This design was run with modified .lib files in place of the original ASAP7 PDK's. Gate delays, capacitances and power were changed (see the excerpt below), so these are not the results of the original ASAP7. The PDK's .lef, .gds and wire RC files are unchanged.

--- src/rtl/prbs_loss_window.sv ---
// prbs_loss_window: counts errors per window of valid bits and strobes loss_o when the
// threshold is reached; an error on the wrap bit starts the new window's count.
module prbs_loss_window #(
  parameter int LOSS_WINDOW = 64,
  parameter int LOSS_THRESH = 8
) (
  input  logic clk,
  input  logic rst,
  input  logic valid_i,
  input  logic err_i,
  input  logic clear_i,
  output logic loss_o
);
  localparam int BW = LOSS_WINDOW > 1 ? $clog2(LOSS_WINDOW) : 1;
  localparam int EW = $clog2(LOSS_THRESH + 1);
  logic [BW-1:0] win_bits_q, win_bits_d;
  logic [EW-1:0] win_errs_q, win_errs_d, errs_base;
  logic wrap;
  always_comb begin
    wrap = win_bits_q == BW'(LOSS_WINDOW - 1);
    errs_base = wrap ? '0 : win_errs_q;
    loss_o = valid_i && err_i && errs_base >= EW'(LOSS_THRESH - 1);
    win_bits_d = clear_i ? '0 : !valid_i ? win_bits_q : wrap ? '0 : win_bits_q + 1'b1;
    win_errs_d = clear_i ? '0 : !valid_i ? win_errs_q : errs_base + EW'(err_i);
  end
  always_ff @(posedge clk) begin
    if (rst) begin
      win_bits_q <= '0;
      win_errs_q <= '0;
    end else begin
      win_bits_q <= win_bits_d;
      win_errs_q <= win_errs_d;
    end
  end
endmodule

--- config.mk ---
export PLATFORM = asap7
export DESIGN_NAME = prbs_loss_window
export DESIGN_NICKNAME = d
export VERILOG_FILES = /design/src/rtl/prbs_loss_window.sv
export SDC_FILE = /design/constraint.sdc
export NUM_CORES = 1
export LEC_CHECK = 0
export ABC_AREA = 1
export BUFFER_PORTS_ARGS = -buffer_cell BUFx2_ASAP7_75t_R
export CAP_MARGIN = 20
export CORE_UTILIZATION = 45
export CORNER = WC
export CTS_CLUSTER_SIZE = 14
export DETAILED_ROUTE_END_ITERATION = 6
export GPL_ROUTABILITY_DRIVEN = 0
export HOLD_SLACK_MARGIN = 2.0
export PLACE_DENSITY = 0.7
export SYNTH_ARGS = -nofsm -noshare
export SYNTH_HDL_FRONTEND = slang
export SYNTH_SLANG_ARGS = --single-unit
export WC_NLDM_LIB_FILES = /design/modified/asap7sc7p5t_AO_RVT_SS_nldm_211120.lib /design/modified/asap7sc7p5t_INVBUF_RVT_SS_nldm_220122.lib /design/modified/asap7sc7p5t_OA_RVT_SS_nldm_211120.lib /design/modified/asap7sc7p5t_SIMPLE_RVT_SS_nldm_211120.lib /design/modified/asap7sc7p5t_SEQ_RVT_SS_nldm_220123.lib
--- constraint.sdc ---
# times in ps, capacitances in fF
create_clock -name clk -period 450 [get_ports clk]
set_input_delay 67.5 -clock clk [delete_from_list [all_inputs] [get_ports clk]]
set_output_delay 67.5 -clock clk [all_outputs]
set_load 2 [all_outputs]
--- asap7_excerpts/config.mk ---
# From asap7/config.mk (excerpt)
# A value set with ?= is a default, which the design's own settings replace.
export DONT_USE_CELLS          = *x1p*_ASAP7* *xp*_ASAP7*
export DONT_USE_CELLS          += SDF* ICG*
export IO_PLACER_H             ?= M4
export IO_PLACER_V             ?= M5
export PLACE_DENSITY ?= 0.60
export MIN_ROUTING_LAYER       ?= M2
export MIN_CLK_ROUTING_LAYER   ?= M4
export MAX_ROUTING_LAYER       ?= M7
--- asap7_excerpts/tech.lef ---
# From asap7/lef/asap7_tech_1x_201209.lef (excerpt)
LAYER M2
  TYPE ROUTING ;
  DIRECTION HORIZONTAL ;
  WIDTH 0.018 ;
  PITCH 0.045 0.036 ;
END M2
LAYER M3
  TYPE ROUTING ;
  DIRECTION VERTICAL ;
  PITCH 0.036 ;
  WIDTH 0.018 ;
END M3
LAYER M4
  TYPE ROUTING ;
  DIRECTION HORIZONTAL ;
  PITCH 0.048 ;
  WIDTH 0.024 ;
END M4
LAYER M5
  TYPE ROUTING ;
  DIRECTION VERTICAL ;
  PITCH 0.048 ;
  WIDTH 0.024 ;
END M5
LAYER M6
  TYPE ROUTING ;
  DIRECTION HORIZONTAL ;
  PITCH 0.064 ;
  WIDTH 0.032 ;
END M6
LAYER M7
  TYPE ROUTING ;
  DIRECTION VERTICAL ;
  PITCH 0.064 ;
  WIDTH 0.032 ;
  TYPE ROUTING ;
  DIRECTION VERTICAL ;
END M7
# From asap7/lef/asap7sc7p5t_28_R_1x_220121a.lef (excerpt)
SITE asap7sc7p5t
  CLASS CORE ;
  SIZE 0.054 BY 0.270 ;
END asap7sc7p5t
--- asap7_excerpts/setRC.tcl ---
# From asap7/setRC.tcl (excerpt)
# kohm/um and fF/um, for estimates until the routed wires are extracted.
set_layer_rc -layer M2 -resistance 4.62311E-02 -capacitance 1.84542E-01
set_layer_rc -layer M3 -resistance 3.63251E-02 -capacitance 1.53955E-01
set_layer_rc -layer M4 -resistance 2.03083E-02 -capacitance 1.89434E-01
set_layer_rc -layer M5 -resistance 1.93005E-02 -capacitance 1.71593E-01
set_layer_rc -layer M6 -resistance 1.18619E-02 -capacitance 1.76146E-01
set_layer_rc -layer M7 -resistance 1.25311E-02 -capacitance 1.47030E-01
set_wire_rc -signal -resistance 3.23151E-02 -capacitance 1.73323E-01
set_wire_rc -clock -resistance 5.13971E-02 -capacitance 1.44549E-01
--- asap7_excerpts/modified/cells.lib ---
/* Modified .lib (not the original ASAP7 values) */
/* Excerpt of the modified library that the flow read. Cells: for some kinds of gate, the type with
   the most instances after synthesis of run 1. Some cells of the worst setup path after synthesis
   of run 1 are included. Delay tables are given for some arcs of that path, cut to the rows and
   columns near its slews and loads. Further tables are examples, with their first few index points
   only. All files have the units and conditions of the first. Other cells, attributes and tables
   are omitted. */
/* /design/modified/asap7sc7p5t_AO_RVT_SS_nldm_211120.lib (modified) */
library (asap7sc7p5t_AO_RVT_SS_nldm_211120) {
  delay_model : table_lookup;
  capacitive_load_unit (1,ff);
  leakage_power_unit : "1pW";
  time_unit : "1ps";
  voltage_unit : "1V";
  nom_voltage : 0.63;
  lu_table_template (delay_template_7x7_x1) {
    variable_1 : input_net_transition;
    variable_2 : total_output_net_capacitance;
  }
  cell (AO21x1_ASAP7_75t_R) {
    area : 0.08748;
    pin (Y) {
      direction : output;
      function : "(A1 * A2) + (B)";
      timing () {
        related_pin : "A1";
        timing_sense : positive_unate;
        timing_type : combinational;
        cell_fall (delay_template_7x7_x1) {
          index_1 ("20, 40, 80");
          index_2 ("1.44, 2.88, 5.76");
          values ( \
            "48.5932, 58.5983, 76.8653", \
            "56.1742, 66.1901, 84.5179", \
            "67.6111, 77.8844, 96.5312" \
          );
        }
      }
    }
    pin (A1) {
      direction : input;
      capacitance : 0.529941;
      rise_capacitance : 0.529941;
      fall_capacitance : 0.522272;
    }
    pin (A2) {
      direction : input;
      capacitance : 0.5441;
      rise_capacitance : 0.543854;
      fall_capacitance : 0.5441;
    }
    pin (B) {
      direction : input;
      capacitance : 0.545015;
      rise_capacitance : 0.541101;
      fall_capacitance : 0.545015;
    }
  }
  cell (AOI21x1_ASAP7_75t_R) {
    area : 0.11664;
    leakage_power () {
      value : 1447.02;
    }
    pin (Y) {
      direction : output;
      function : "(!A1 * !B) + (!A2 * !B)";
    }
    pin (A1) {
      direction : input;
      capacitance : 1.06033;
      rise_capacitance : 1.05143;
      fall_capacitance : 1.06033;
    }
    pin (A2) {
      direction : input;
      capacitance : 0.911913;
      rise_capacitance : 0.911913;
      fall_capacitance : 0.909596;
    }
    pin (B) {
      direction : input;
      capacitance : 1.09834;
      rise_capacitance : 1.09834;
      fall_capacitance : 1.09617;
    }
  }
}
/* /design/modified/asap7sc7p5t_INVBUF_RVT_SS_nldm_220122.lib (modified) */
library (asap7sc7p5t_INVBUF_RVT_SS_nldm_211120) {
  lu_table_template (delay_template_7x7_x1) {
    variable_1 : input_net_transition;
    variable_2 : total_output_net_capacitance;
  }
  cell (INVx1_ASAP7_75t_R) {
    area : 0.04374;
    leakage_power () {
      value : 410.152;
    }
    pin (Y) {
      direction : output;
      function : "!A";
      timing () {
        related_pin : "A";
        timing_sense : negative_unate;
        timing_type : combinational;
        cell_rise (delay_template_7x7_x1) {
          index_1 ("5, 10");
          index_2 ("0.72, 1.44, 2.88");
          values ( \
            "12.9168, 19.0103, 31.0423", \
            "15.2172, 21.3526, 33.3984" \
          );
        }
      }
    }
    pin (A) {
      direction : input;
      capacitance : 0.607704;
      rise_capacitance : 0.607704;
      fall_capacitance : 0.607018;
    }
  }
}
/* /design/modified/asap7sc7p5t_OA_RVT_SS_nldm_211120.lib (modified) */
library (asap7sc7p5t_OA_RVT_SS_nldm_211120) {
  lu_table_template (delay_template_7x7_x1) {
    variable_1 : input_net_transition;
    variable_2 : total_output_net_capacitance;
  }
  cell (OA21x2_ASAP7_75t_R) {
    area : 0.10206;
    leakage_power () {
      value : 1222.88;
    }
    pin (Y) {
      direction : output;
      function : "(A1 * B) + (A2 * B)";
      timing () {
        related_pin : "A1";
        timing_sense : positive_unate;
        timing_type : combinational;
        cell_rise (delay_template_7x7_x1) {
          index_1 ("5, 10, 20");
          index_2 ("1.44, 2.88, 5.76");
          values ( \
            "40.7664, 48.5993, 62.2709", \
            "42.8333, 50.6771, 64.3531", \
            "47.4939, 55.3003, 68.9868" \
          );
        }
      }
    }
    pin (A1) {
      direction : input;
      capacitance : 0.764377;
      rise_capacitance : 0.757413;
      fall_capacitance : 0.764377;
    }
    pin (A2) {
      direction : input;
      capacitance : 0.808957;
      rise_capacitance : 0.808957;
      fall_capacitance : 0.807796;
    }
    pin (B) {
      direction : input;
      capacitance : 0.792096;
      rise_capacitance : 0.792096;
      fall_capacitance : 0.783065;
    }
  }
}
/* /design/modified/asap7sc7p5t_SIMPLE_RVT_SS_nldm_211120.lib (modified) */
library (asap7sc7p5t_SIMPLE_RVT_SS_nldm_211120) {
  lu_table_template (delay_template_7x7_x1) {
    variable_1 : input_net_transition;
    variable_2 : total_output_net_capacitance;
  }
  power_lut_template (power_template_7x7_x1) {
    variable_1 : input_transition_time;
    variable_2 : total_output_net_capacitance;
  }
  cell (AND3x1_ASAP7_75t_R) {
    area : 0.08748;
    leakage_power () {
      value : 1432.41;
    }
    pin (Y) {
      direction : output;
      function : "(A * B * C)";
      internal_power () {
        related_pin : "C";
        rise_power (power_template_7x7_x1) {
          index_1 ("5, 10, 20");
          index_2 ("0.72, 1.44");
          values ( \
            "0.0815787, 0.0846102", \
            "0.0796318, 0.082596", \
            "0.0769199, 0.0796964" \
          );
        }
      }
    }
    pin (A) {
      direction : input;
      capacitance : 0.570615;
      rise_capacitance : 0.568928;
      fall_capacitance : 0.570615;
    }
    pin (B) {
      direction : input;
      capacitance : 0.531578;
      rise_capacitance : 0.531578;
      fall_capacitance : 0.522063;
    }
    pin (C) {
      direction : input;
      capacitance : 0.530757;
      rise_capacitance : 0.530757;
      fall_capacitance : 0.519403;
    }
  }
  cell (AND3x2_ASAP7_75t_R) {
    area : 0.10206;
    pin (Y) {
      direction : output;
      function : "(A * B * C)";
      timing () {
        related_pin : "B";
        timing_sense : positive_unate;
        timing_type : combinational;
        cell_rise (delay_template_7x7_x1) {
          index_1 ("40, 80");
          index_2 ("2.88, 5.76");
          values ( \
            "53.5218, 64.0979", \
            "62.2765, 73.017" \
          );
        }
      }
    }
    pin (A) {
      direction : input;
      capacitance : 0.569991;
      rise_capacitance : 0.569812;
      fall_capacitance : 0.569991;
    }
    pin (B) {
      direction : input;
      capacitance : 0.529861;
      rise_capacitance : 0.529861;
      fall_capacitance : 0.519962;
    }
    pin (C) {
      direction : input;
      capacitance : 0.563911;
      rise_capacitance : 0.563911;
      fall_capacitance : 0.5529;
    }
  }
  cell (NOR2x1_ASAP7_75t_R) {
    area : 0.08748;
    leakage_power () {
      value : 716.841;
    }
    pin (Y) {
      direction : output;
      function : "(!A * !B)";
      internal_power () {
        related_pin : "B";
        rise_power (power_template_7x7_x1) {
          index_1 ("5, 10");
          index_2 ("0.72, 1.44");
          values ( \
            "0.119972, 0.121718", \
            "0.116756, 0.11885" \
          );
        }
      }
    }
    pin (A) {
      direction : input;
      capacitance : 1.01542;
      rise_capacitance : 0.986139;
      fall_capacitance : 1.01542;
    }
    pin (B) {
      direction : input;
      capacitance : 1.03211;
      rise_capacitance : 1.03211;
      fall_capacitance : 1.03025;
    }
  }
  cell (NOR3x2_ASAP7_75t_R) {
    area : 0.2916;
    pin (Y) {
      direction : output;
      function : "(!A * !B * !C)";
      timing () {
        related_pin : "A";
        timing_sense : negative_unate;
        timing_type : combinational;
        cell_fall (delay_template_7x7_x1) {
          index_1 ("20, 40");
          index_2 ("2.88, 5.76");
          values ( \
            "22.1511, 29.8447", \
            "29.2159, 37.4772" \
          );
        }
      }
    }
    pin (A) {
      direction : input;
      capacitance : 2.70372;
      rise_capacitance : 2.70372;
      fall_capacitance : 2.69531;
    }
    pin (B) {
      direction : input;
      capacitance : 2.63173;
      rise_capacitance : 2.56069;
      fall_capacitance : 2.63173;
    }
    pin (C) {
      direction : input;
      capacitance : 2.41943;
      rise_capacitance : 2.32688;
      fall_capacitance : 2.41943;
    }
  }
}
/* /design/modified/asap7sc7p5t_SEQ_RVT_SS_nldm_220123.lib (modified) */
library (asap7sc7p5t_SEQ_RVT_SS_nldm_220123) {
  lu_table_template (delay_template_7x7) {
    variable_1 : input_net_transition;
    variable_2 : total_output_net_capacitance;
  }
  power_lut_template (passive_power_template_7x1) {
    variable_1 : input_transition_time;
  }
  cell (DFFHQNx1_ASAP7_75t_R) {
    area : 0.2916;
    leakage_power () {
      value : 2801.93;
    }
    pin (QN) {
      direction : output;
      function : "IQN";
      timing () {
        related_pin : "CLK";
        timing_sense : non_unate;
        timing_type : rising_edge;
        cell_fall (delay_template_7x7) {
          index_1 ("5, 10, 20");
          index_2 ("0.72, 1.44, 2.88");
          values ( \
            "104.794, 117.422, 137.301", \
            "107.549, 120.171, 140.07", \
            "113.05, 125.672, 145.556" \
          );
        }
      }
    }
    pin (CLK) {
      direction : input;
      capacitance : 0.513634;
      rise_capacitance : 0.513552;
      fall_capacitance : 0.513634;
      internal_power () {
        when : "(!D * !QN)";
        fall_power (passive_power_template_7x1) {
          index_1 ("5, 10");
          values ( \
            "0.392633, 0.390803" \
          );
        }
      }
    }
    pin (D) {
      direction : input;
      capacitance : 0.603435;
      rise_capacitance : 0.603435;
      fall_capacitance : 0.596456;
    }
    ff (IQN,IQNN) {
      clocked_on : "CLK";
      next_state : "!D";
    }
  }
}
(results with the modified .lib)
Word-level counts from Yosys, hierarchy flattened. Cells that the tools add are included. W data, S select, Z words.

$add $sub $neg: 2. $lt $le $gt $ge: 1. Equal/unequal tests: 1. Mux-type cells: 2. Reductions and logical operators: 3.

Operators with widths (number): $add A6 B1 Y6 const B (1); $eq A6 B6 Y1 const B (1); $mux W6 (1); $add A4 B1 Y4 (1); $ge A4 B3 Y1 const B (1); $mux W4 (1); $logic_and A1 B1 Y1 (2); $reduce_or A2 Y1 (1).

Flip-flop bits (word level): 10. Bits of input ports: 5. Output and inout bits: 1. Logic and storage cells: 11.

Longest topological paths before layout. Gate-level depths: netlist of run 1.

Depth after elaboration: 4. Depth in mapped cells: 6. Mapped depth without buffers: 6.

Worst setup path after synthesis of run 1. OpenSTA, ideal clock, no wires.

Kind: register to output. Start point: register win_bits_q[5]. End point: output port loss_o. Data arrival time: 330.4 ps. Required time: 382.5 ps. Slack: 52.1 ps. Stages on the path, launching flop included: 5. Path buffers: 0. Cells stage by stage: DFFHQNx1 > NOR2x2 > AND3x2 > NOR3x2 > AO21x1.

Word-level cells in the longest chain between the ends: 4.

RTL lines: start, declared (line 16) `logic [BW-1:0] win_bits_q, win_bits_d;`; start signal, assigned (line 31) `win_bits_q <= win_bits_d;`; $eq A6 B6 Y1 (line 20) `wrap = win_bits_q == BW'(LOSS_WINDOW - 1);`; $mux W4 (line 21) `errs_base = wrap ? '0 : win_errs_q;`; $ge A4 B3 Y1 (line 22) `loss_o = valid_i && err_i && errs_base >= EW'(LOSS_THRESH - 1);`; $logic_and A1 B1 Y1 (line 22); end, declared (line 12) `output logic loss_o`.

Every way passes these cells.

Worst setup path in the final report of run 1. Ends and elaborated chain as after synthesis.

The excerpt's cells in the synthesized netlist of run 1.
Instances and area: INVx1 (number 12, total area 0.525 um^2); DFFHQNx1 (number 10, total area 2.916 um^2); NOR2x1 (number 8, total area 0.700 um^2); AND3x1 (number 7, total area 0.612 um^2); AOI21x1 (number 3, total area 0.350 um^2); OA21x2 (number 3, total area 0.306 um^2); AO21x1 (number 3, total area 0.262 um^2); NOR3x2 (number 1, total area 0.292 um^2); AND3x2 (number 1, total area 0.102 um^2); other types (8) (number 17, total area 2.041 um^2); total (number 65, total area 8.106 um^2).

Worst setup path after synthesis of run 1, arc by arc. OpenSTA, ideal clock, no wires.

Kind: register to output. Clock arrival at the launching flip-flop: 0.0 ps.

Arcs: DFFHQNx1 (timing arc CLK->QN, edges rise->fall, slew at the input 0.0 ps, load 2.82 fF, cell delay 133.7 ps); NOR2x2 (timing arc A->Y, edges fall->rise, slew at the input 82.7 ps, load 3.56 fF, cell delay 38.1 ps); AND3x2 (timing arc B->Y, edges rise->rise, slew at the input 51.4 ps, load 3.87 fF, cell delay 59.7 ps); NOR3x2 (timing arc A->Y, edges rise->fall, slew at the input 38.5 ps, load 4.93 fF, cell delay 34.5 ps); AO21x1 (timing arc A1->Y, edges fall->fall, slew at the input 55.0 ps, load 2.00 fF, cell delay 64.4 ps).

Data arrival time: 330.4 ps. Required time: 382.5 ps. Slack: 52.1 ps.

(results with the modified .lib)
==> flow_summary_export.csv, run 1 <==
group,metric,value,unit
logic_synthesis,ys_seq_elements,10,
critical_path,cp.required,383,ps
power_and_ir_drop,p_per_area,3266,nW/um2
layout,diodes,0,
die,start_util,47.52,%
global_route,grt_use_m2,10.06,%
critical_path,slowest_delay,166,ps
sta,period_minus_slack,546.8,ps
routing,num_vias,575,
logic_synthesis,synth_area,8.106,um2
critical_path,crit_path_start_kind,"flop",
logic_synthesis,synth-seq-area-share,35.97,%
hold_path,hold_path_end,"win_bits_q[4]",
routing,wirelength,125,um
sta,tns,-96.82,ps
global_route,grt_pass1_wl,215,um
cts,cts_buffers,3,
global_route,busiest_layer,"M2",
hold_path,hp-class,"input port to flop",
global_route,grt_max_degree,8,
global_route,gr-usage-all-layers,4.710,%
die,io_pins,6,
outcome,status,"complete, but fails checks",
sta,rsz0062_at_grt,"yes",
sta,hold_slack,9.206,ps
logic_synthesis,synthesis.nets,70,
routing,vias_per_cell,5.180,
placement,preCtsSetupSlack,16.52,ps
sta,maxSlewViolCount,0,
layout,layout_common_cells,"INVx1, DFFHQNx1, NOR2x1",
critical_path,path_cells,"NOR2x2 > AND3x4 > INVx3 > AND3x1 > AO21x1 > BUFx3",
critical_path,slowest_stage,"DFFHQNx1",
routing,drcViolationCount,0,
global_route,m4_usage,1.738,%
critical_path,ff2ff_setup_slack,9,ps
die,die_h,6.244,um
sta,worst_slew_pin_slew,104.4,ps
logic_synthesis,yosys_warnings,1,
global_route,m3_usage,8.938,%
layout,drive_above_1_share,44.44,%
run,cap_violations,0,
placement,hpwl,96,um
cts,clock_latency,100,ps
sta,slew_headroom,67.37,%
outcome,violations,"negative setup slack",
critical_path,arrival,479,ps
die,rows,15,
power_and_ir_drop,vdd_drop_max,1083,uV
layout,final_common_cell,"INVx1",
cts,cts_max_path_buffers,2,
critical_path,regToRegStartpoint,"win_bits_q[5]",
global_route,grt_pass1_vias,589,
routing,ant_nets,0,
sta,hold_viol_final,0,
layout,area_growth,31.30,%
layout,layout.nets,87,
placement,port_buffers,5,
critical_path,timing.rr.end,"win_errs_q[0]",
sta,setup_viol,1,
sta,finClkSkew,7.373,ps
die,coreArea,17.06,um2
logic_synthesis,netlist_instances,65,
sta,fin_crit_sh,121.5,%
global_route,grt_overflow_total,0,
routing,wl_per_cell,1.126,um
cts,tritoncts,"done",
logic_synthesis,synth_top_area_cell,"DFFHQNx1",
critical_path,r2r_cells,7,
logic_synthesis,ys_types,17,
cts,cts.sink_count,10,
cts,root_buffer,"BUFx2",
die,die_w,6.244,um
cts,htreeDepth,1,
routing,first_pass_iters,1,
critical_path,endpoint_kind,"output pin",
hold_path,worstHoldStart,"clear_i",
routing,drtIter0Drc,0,
sta,fmax,1829,MHz
logic_synthesis,synth_top_cell_area_share,35.97,%
cts,clk_pin_slew,57,ps
die,die_area,38.99,um2
critical_path,crit_type,"flop to output pin",
logic_synthesis,ys_top_cells_by_area,"DFFHQNx1, NOR2x1, AND3x1",
power_and_ir_drop,leakage,108.6,nW
sta,layout_setup_ws,-96.82,ps
logic_synthesis,syn_avg_cell_area,0.1247,um2
hold_path,min_path_cells,3,
critical_path,crit_path_max_fanout,2,
==> worst max-delay path by stage <==
| stage | startpoint | endpoint | slack, ps | depth (start not counted) |
|---|---|---|---|---|
| 2_1_floorplan | win_bits_q[5] | loss_o | 52 | 4 |
| 3_3_place_gp | win_bits_q[1] | loss_o | 18 | 6 |
| 3_5_place_dp | win_bits_q[4] | loss_o | 17 | 6 |
| 4_1_cts | win_bits_q[2] | loss_o | -95 | 5 |
| 5_1_grt | win_bits_q[5] | loss_o | -116 | 5 |
| 6_report | win_bits_q[5] | loss_o | -97 | 6 |
==> timing repair <==
| action | 4_1_cts | 5_1_grt |
|---|---|---|
| gates cloned | 0 | 0 |
| gates resized for setup | 4 | 3 |
| setup endpoints to repair | 1 | 5 |
| pin swaps | 5 | 2 |
| endpoints found under the hold margin | 0 | 0 |
| setup buffers | 4 | 1 |
| hold buffers | 0 | 0 |
==> through the flow <==
| step | std cells | utilization, % | power [W] | instance area, um2 |
|---|---|---|---|---|
| global placement | 104 | 57.18 | 0.00002150 | 9.754 |
| CTS | 112 | 62.22 | 0.00003475 | 10.61 |
| floorplan | 65 | - | 0.00002074 | 8.106 |
| detailed placement | 104 | 57.18 | 0.00002152 | 9.754 |
| global route | 111 | 62.39 | 0.00003584 | 10.64 |
| finish | 111 | 62.39 | 0.00003477 | 10.64 |
==> layer usage <==
metal / wire, um / vias to the layer above / share of wire [%]
M2: 54 / 300 / 43
M7: 0 / - / 0
M6: 0 / 0 / 0
M3: 56 / 25 / 45
M5: 7 / 0 / 5.6
M4: 6 / 12 / 4.8
M1: - / 238 / -
==> layout make-up <==
cell class              instances  area [um2]
clock buffers                   4      0.3645
multi-input cells              39       4.593
fillers                        98       6.415
repair buffers                 12       1.108
inverters                      16      0.7873
flip-flops and latches         10       2.916
well taps                      30      0.8748
==> report_power, final <==
group / leakage, nW / internal (W) / switching (W)
logic: 82.5 / 0.000000881 / 0.00000149
clock network: 3.51 / 0.00000578 / 0.00000819
registers: 22.6 / 0.0000181 / 0.000000214
==> critical path: cells and delay by family (launching register included) <==
family,cells,cell delay [ps]
buffers and inverters,2,66
DFF,1,166
and+or+nand+nor,3,106
AOI/OAI and AO/OA,1,41
==> synth_stat cells <==
cell      count
AND2x2        4
AND3x1        7
AND3x2        1
AND3x4        2
AO21x1        3
AOI211x1      2
AOI21x1       3
DFFHQNx1     10
INVx1        12
INVx2         3
INVx3         1
NOR2x1        8
NOR2x2        2
NOR3x1        1
NOR3x2        1
OA211x2       2
OA21x2        3
==> registers in the layout (all words and copies together), names as in the netlist <==
register,flops
win_errs_q,4
win_bits_q,6
==> kinds of logic (layout without fill, tap and decap cells) <==
group,after synthesis,count (layout),synth area share [%]
simple gates,26,26,35.97
buf+inv,16,32,9.532
compound gates,13,13,18.53
flops,10,10,35.97
No activity file was read; power rests on OpenSTA's default activity.
==> run 2: changes to the inputs <==
- GPL_TIMING_DRIVEN: unset -> 0
(results with the modified .lib)
==> flow_summary_export.csv, run 2 (same netlist as run 1, synthesis figures left out) <==
group,metric,value,unit
critical_path,path_cells,"NOR2x1 > AND3x4 > INVx3 > AND3x1 > AO21x1 > BUFx3",
die,die_area,38.99,um2
sta,finClkSkew,5.984,ps
sta,layout_setup_ws,-88.65,ps
power_and_ir_drop,p_per_area,2913,nW/um2
run,cap_violations,0,
layout,layout.cells.non_filler,113,
critical_path,ff2ff_setup_slack,14,ps
sta,fin_crit_sh,119.7,%
sta,tns,-88.65,ps
critical_path,arrival,471,ps
cts,clk_pin_slew,48,ps
critical_path,timing.rr.end,"win_errs_q[0]",
sta,fmax,1856,MHz
critical_path,crit_type,"flop to output pin",
outcome,violations,"negative setup slack",
global_route,gr-usage-all-layers,4.653,%
layout,diodes,0,
critical_path,endpoint,"loss_o",
sta,slew_headroom,67.24,%
global_route,grt_overflow_total,0,
cts,cts_buffers,3,
layout,reg.largest.list,"win_bits_q x6, win_errs_q x4",
global_route,grt_max_degree,8,
layout,largest_reg_flops,6,
critical_path,endpoint_kind,"output pin",
routing,ant_nets,0,
power_and_ir_drop,leakage,108.2,nW
critical_path,cp.required,383,ps
cts,htreeDepth,1,
critical_path,slowest_stage,"DFFHQNx1",
routing,first_pass_iters,2,
layout,area_growth,31.30,%
critical_path,regToRegStartpoint,"win_bits_q[4]",
cts,cts.sink_count,10,
die,coreArea,17.06,um2
placement,place_inst,100,
placement,hpwl,90.80,um
critical_path,crit_path_start_kind,"flop",
critical_path,worstSetupStartpoint,"win_bits_q[0]",
layout,final_common_cell,"INVx1",
routing,vias_per_cell,5.133,
routing,drtIter0Drc,20,
sta,setup_viol,1,
cts,holdBufCountCts,0,
sta,maxSlewViolCount,0,
hold_path,hp-class,"input port to flop",
cts,clock_latency,98,ps
layout,drive_above_1_share,45.78,%
routing,wl_per_cell,1.088,um
layout,regMostFlops,"win_bits_q",
global_route,grt_pass1_wl,207,um
die,start_util,47.52,%
cts,root_buffer,"BUFx2",
layout,layout_common_cells,"INVx1, BUFx3, DFFHQNx1",
routing,wirelength,123,um
die,io_pins,6,
cts,tritoncts,"done",
layout,layout.nets,90,
critical_path,crit_path_max_fanout,4,
global_route,grt_pass1_vias,557,
critical_path,r2r_cells,7,
die,die_w,6.244,um
sta,worst_slew_pin_slew,104.8,ps
critical_path,slowest_delay,144,ps
sta,hold_viol_final,0,
die,rows,15,
placement,port_buffers,5,
sta,period_minus_slack,538.7,ps
routing,drcViolationCount,0,
outcome,status,"complete, but fails checks",
cts,cts_max_path_buffers,2,
routing,num_vias,580,
power_and_ir_drop,vdd_drop_max,999.3,uV
die,die_h,6.244,um
sta,rsz0062_at_grt,"yes",
[run 2: per-stage QoR]
| stage | setup WS, ps | util (%) | instance area [um2] | power, W | hold slack, ps |
|---|---|---|---|---|---|
| after floorplan | 52.06 | - | 8.106 | 0.00002074 | 89.56 |
| after CTS | -91.29 | 60.34 | 10.29 | 0.00003095 | 16.79 |
| final | -88.65 | 62.39 | 10.64 | 0.00003101 | 16.57 |
| after global placement | -5.115 | 54.79 | 9.346 | 0.00002148 | 132.8 |
| after detailed placement | -4.017 | 54.79 | 9.346 | 0.00002152 | 135.4 |
| after global routing | -108.0 | 62.39 | 10.64 | 0.00003205 | 13.82 |
[run 2: what timing repair did]
item                       in CTS  in global routing
gates resized for setup         5                  0
setup buffers                   6                  4
gates cloned                    0                  0
setup endpoints to repair       1                  1
pin swaps                       5                  4
[run 2: worst min path at each step]
stage | from | to | cells after the start
2_1_floorplan | valid_i | win_bits_q[0] | 1
3_3_place_gp | clear_i | win_bits_q[4] | 3
3_5_place_dp | clear_i | win_bits_q[4] | 3
4_1_cts | clear_i | win_bits_q[4] | 3
5_1_grt | clear_i | win_bits_q[4] | 3
6_report | clear_i | win_bits_q[4] | 3
[run 2: cell type report]
cell class / instances / area [um2]
Clock buffer: 3 / 0.2187
Fill cell: 98 / 6.415
Inverter: 16 / 0.7873
Multi-Input combinational cell: 39 / 4.534
Sequential cell: 10 / 2.916
Tap cell: 30 / 0.8748
Timing Repair Buffer: 15 / 1.312
[run 2: report_power, final]
group	switching (W)	internal, W	total, W
registers	0.000000211	0.0000181	0.0000183
clock network	0.00000711	0.00000312	0.0000102
logic	0.00000148	0.000000878	0.00000245
[run 2: metal layers]
layer	wire length, um	vias up	GRT usage, %
M1	-	243	-
M2	48	312	8.526
M3	62	16	9.381
M4	4	9	2.086
M5	7	0	2.969
M6	0	0	0
M7	0	-	0
[run 2: worst max-delay path, delay by kind of cell, from the launching register on]
kind	cells	cell delay (ps)
compound gates	1	41
buf+inv	2	65
flops	1	144
simple gates	3	122
==> run 3: changes to the inputs <==
- CORE_ASPECT_RATIO: unset -> 1.1
- HOLD_SLACK_MARGIN: 2.0 -> 6.0
(results with the modified .lib)
==> flow_summary_export.csv, run 3 (same netlist as run 1, synthesis figures left out) <==
group,metric,value,unit
critical_path,cp.required,383,ps
cts,cts.sink_count,10,
cts,htreeDepth,1,
placement,hpwl,88.40,um
routing,first_pass_iters,2,
global_route,grt_overflow_total,0,
routing,drcViolationCount,0,
outcome,status,"complete, but fails checks",
hold_path,worstHoldStart,"clear_i",
layout,layout.nets,89,
sta,rsz0062_at_grt,"yes",
hold_path,hp-class,"input port to flop",
sta,maxSlewViolCount,0,
layout,regMostFlops,"win_bits_q",
routing,drtIter0Drc,7,
critical_path,endpoint_kind,"output pin",
global_route,gr-usage-all-layers,4.183,%
die,die_area,39.00,um2
hold_path,min_path_cells,3,
die,io_pins,6,
placement,port_buffers,5,
sta,hold_viol_final,0,
sta,fmax,1826,MHz
critical_path,critPathTopFamily,"flip-flops",
power_and_ir_drop,vdd_drop_max,718.2,uV
layout,fillers,94,
sta,worst_slew_pin_slew,99.94,ps
routing,vias_per_cell,4.623,
cts,cts_buffers,3,
critical_path,ff2ff_setup_slack,11,ps
cts,holdBufCountCts,0,
die,start_util,46.96,%
run,cap_violations,0,
outcome,violations,"negative setup slack",
routing,num_vias,527,
critical_path,slowest_stage,"DFFHQNx1",
die,die_w,6.046,um
global_route,grt_pass1_vias,524,
die,coreArea,17.26,um2
routing,wirelength,120,um
layout,layout_common_cells,"INVx1, DFFHQNx1, NOR2x1, BUFx3, BUFx2",
routing,ant_nets,0,
power_and_ir_drop,p_per_area,2898,nW/um2
sta,period_minus_slack,547.8,ps
layout,largest_reg_flops,6,
critical_path,path_cells,"NOR2x1 > AND3x2 > AOI21x1 > AO21x1 > BUFx3",
power_and_ir_drop,p_total,0.00003097,W
layout,drive_above_1_share,45.12,%
power_and_ir_drop,leakage,109.1,nW
global_route,grt_max_degree,8,
sta,finClkSkew,5.926,ps
critical_path,r2r_cells,7,
routing,wl_per_cell,1.053,um
layout,area_growth,31.84,%
cts,tritoncts,"done",
layout,reg.largest.list,"win_bits_q x6, win_errs_q x4",
global_route,grt_pass1_wl,197,um
critical_path,regToRegStartpoint,"win_bits_q[4]",
critical_path,timing.rr.end,"win_errs_q[0]",
critical_path,crit_type,"flop to output pin",
cts,cts_max_path_buffers,2,
critical_path,crit_buf_inv,1,
sta,layout_setup_ws,-97.78,ps
critical_path,slowest_delay,147,ps
cts,clock_latency,97,ps
die,die_h,6.451,um
layout,final_common_cell,"INVx1",
hold_path,hold_path_end,"win_bits_q[4]",
layout,diodes,0,
sta,setup_viol,1,
cts,root_buffer,"BUFx2",
cts,clk_pin_slew,49,ps
sta,fin_crit_sh,121.7,%
critical_path,crit_path_max_fanout,4,
critical_path,arrival,480,ps
sta,hold_slack,13.85,ps
die,rows,16,
sta,slew_headroom,68.77,%
critical_path,crit_path_start_kind,"flop",
## run 3: changes by cell type in the layout (fill, tap and decap cells not counted), sizes merged
cell | previous run | this run
BUF | 18 | 17
## run 3: layer usage
metal / track usage, % / routed length [um] / vias to the layer above
M7: 0 / 0 / -
M6: 0 / 0 / 0
M5: 2.318 / 5 / 0
M4: 1.685 / 3 / 8
M3: 8.717 / 63 / 11
M2: 7.669 / 47 / 267
M1: - / - / 241
## run 3: worst max-delay path by stage
stage,from,to,slack [ps],depth (start not counted)
2_1_floorplan,win_bits_q[5],loss_o,52,4
3_3_place_gp,win_bits_q[4],loss_o,-5,5
3_5_place_dp,win_bits_q[4],loss_o,-5,5
4_1_cts,win_bits_q[0],loss_o,-96,6
5_1_grt,win_bits_q[0],loss_o,-114,5
6_report,win_bits_q[0],loss_o,-98,5
## run 3: where the power goes
part | internal, W | switching (W) | total, W
clock | 0.00000312 | 0.00000709 | 0.0000102
sequential | 0.0000181 | 0.000000215 | 0.0000183
combinational | 0.000000874 | 0.00000147 | 0.00000243
## run 3: final cells by class
type                            count  area, um2  share of cell area [%]
Sequential cell                    10      2.916                   27.29
Multi-Input combinational cell     39      4.534                   42.43
Inverter                           16     0.8019                   7.503
Clock buffer                        3     0.2187                   2.046
Timing Repair Buffer               14      1.283                   12.01
Tap cell                           32     0.9331                   8.731
## run 3: through the flow
step	cell area (um2)	setup WS (ps)	utilization, %	instances	setup TNS (ps)
final	10.69	-97.78	61.91	114	-97.78
after global routing	10.69	-113.6	61.91	114	-117.7
after CTS	10.26	-96.34	59.46	110	-96.34
after detailed placement	9.404	-4.788	54.48	102	-4.788
after global placement	9.404	-4.815	54.48	102	-4.815
after floorplan	8.106	52.06	-	65	0
## run 3: repair_timing
| item | CTS | global route |
|---|---|---|
| setup buffers | 5 | 4 |
| pin swaps | 3 | 5 |
| gates resized for setup | 6 | 2 |
| endpoints found under the setup margin | 1 | 1 |
| endpoints found under the hold margin | 0 | 0 |
## run 3: worst register-to-register path: cells and delay by family (launching register included)
kind / cells / stage delay [ps]
compound gates: 1 / 36
buf+inv: 3 / 113
flops: 1 / 158
simple gates: 3 / 108
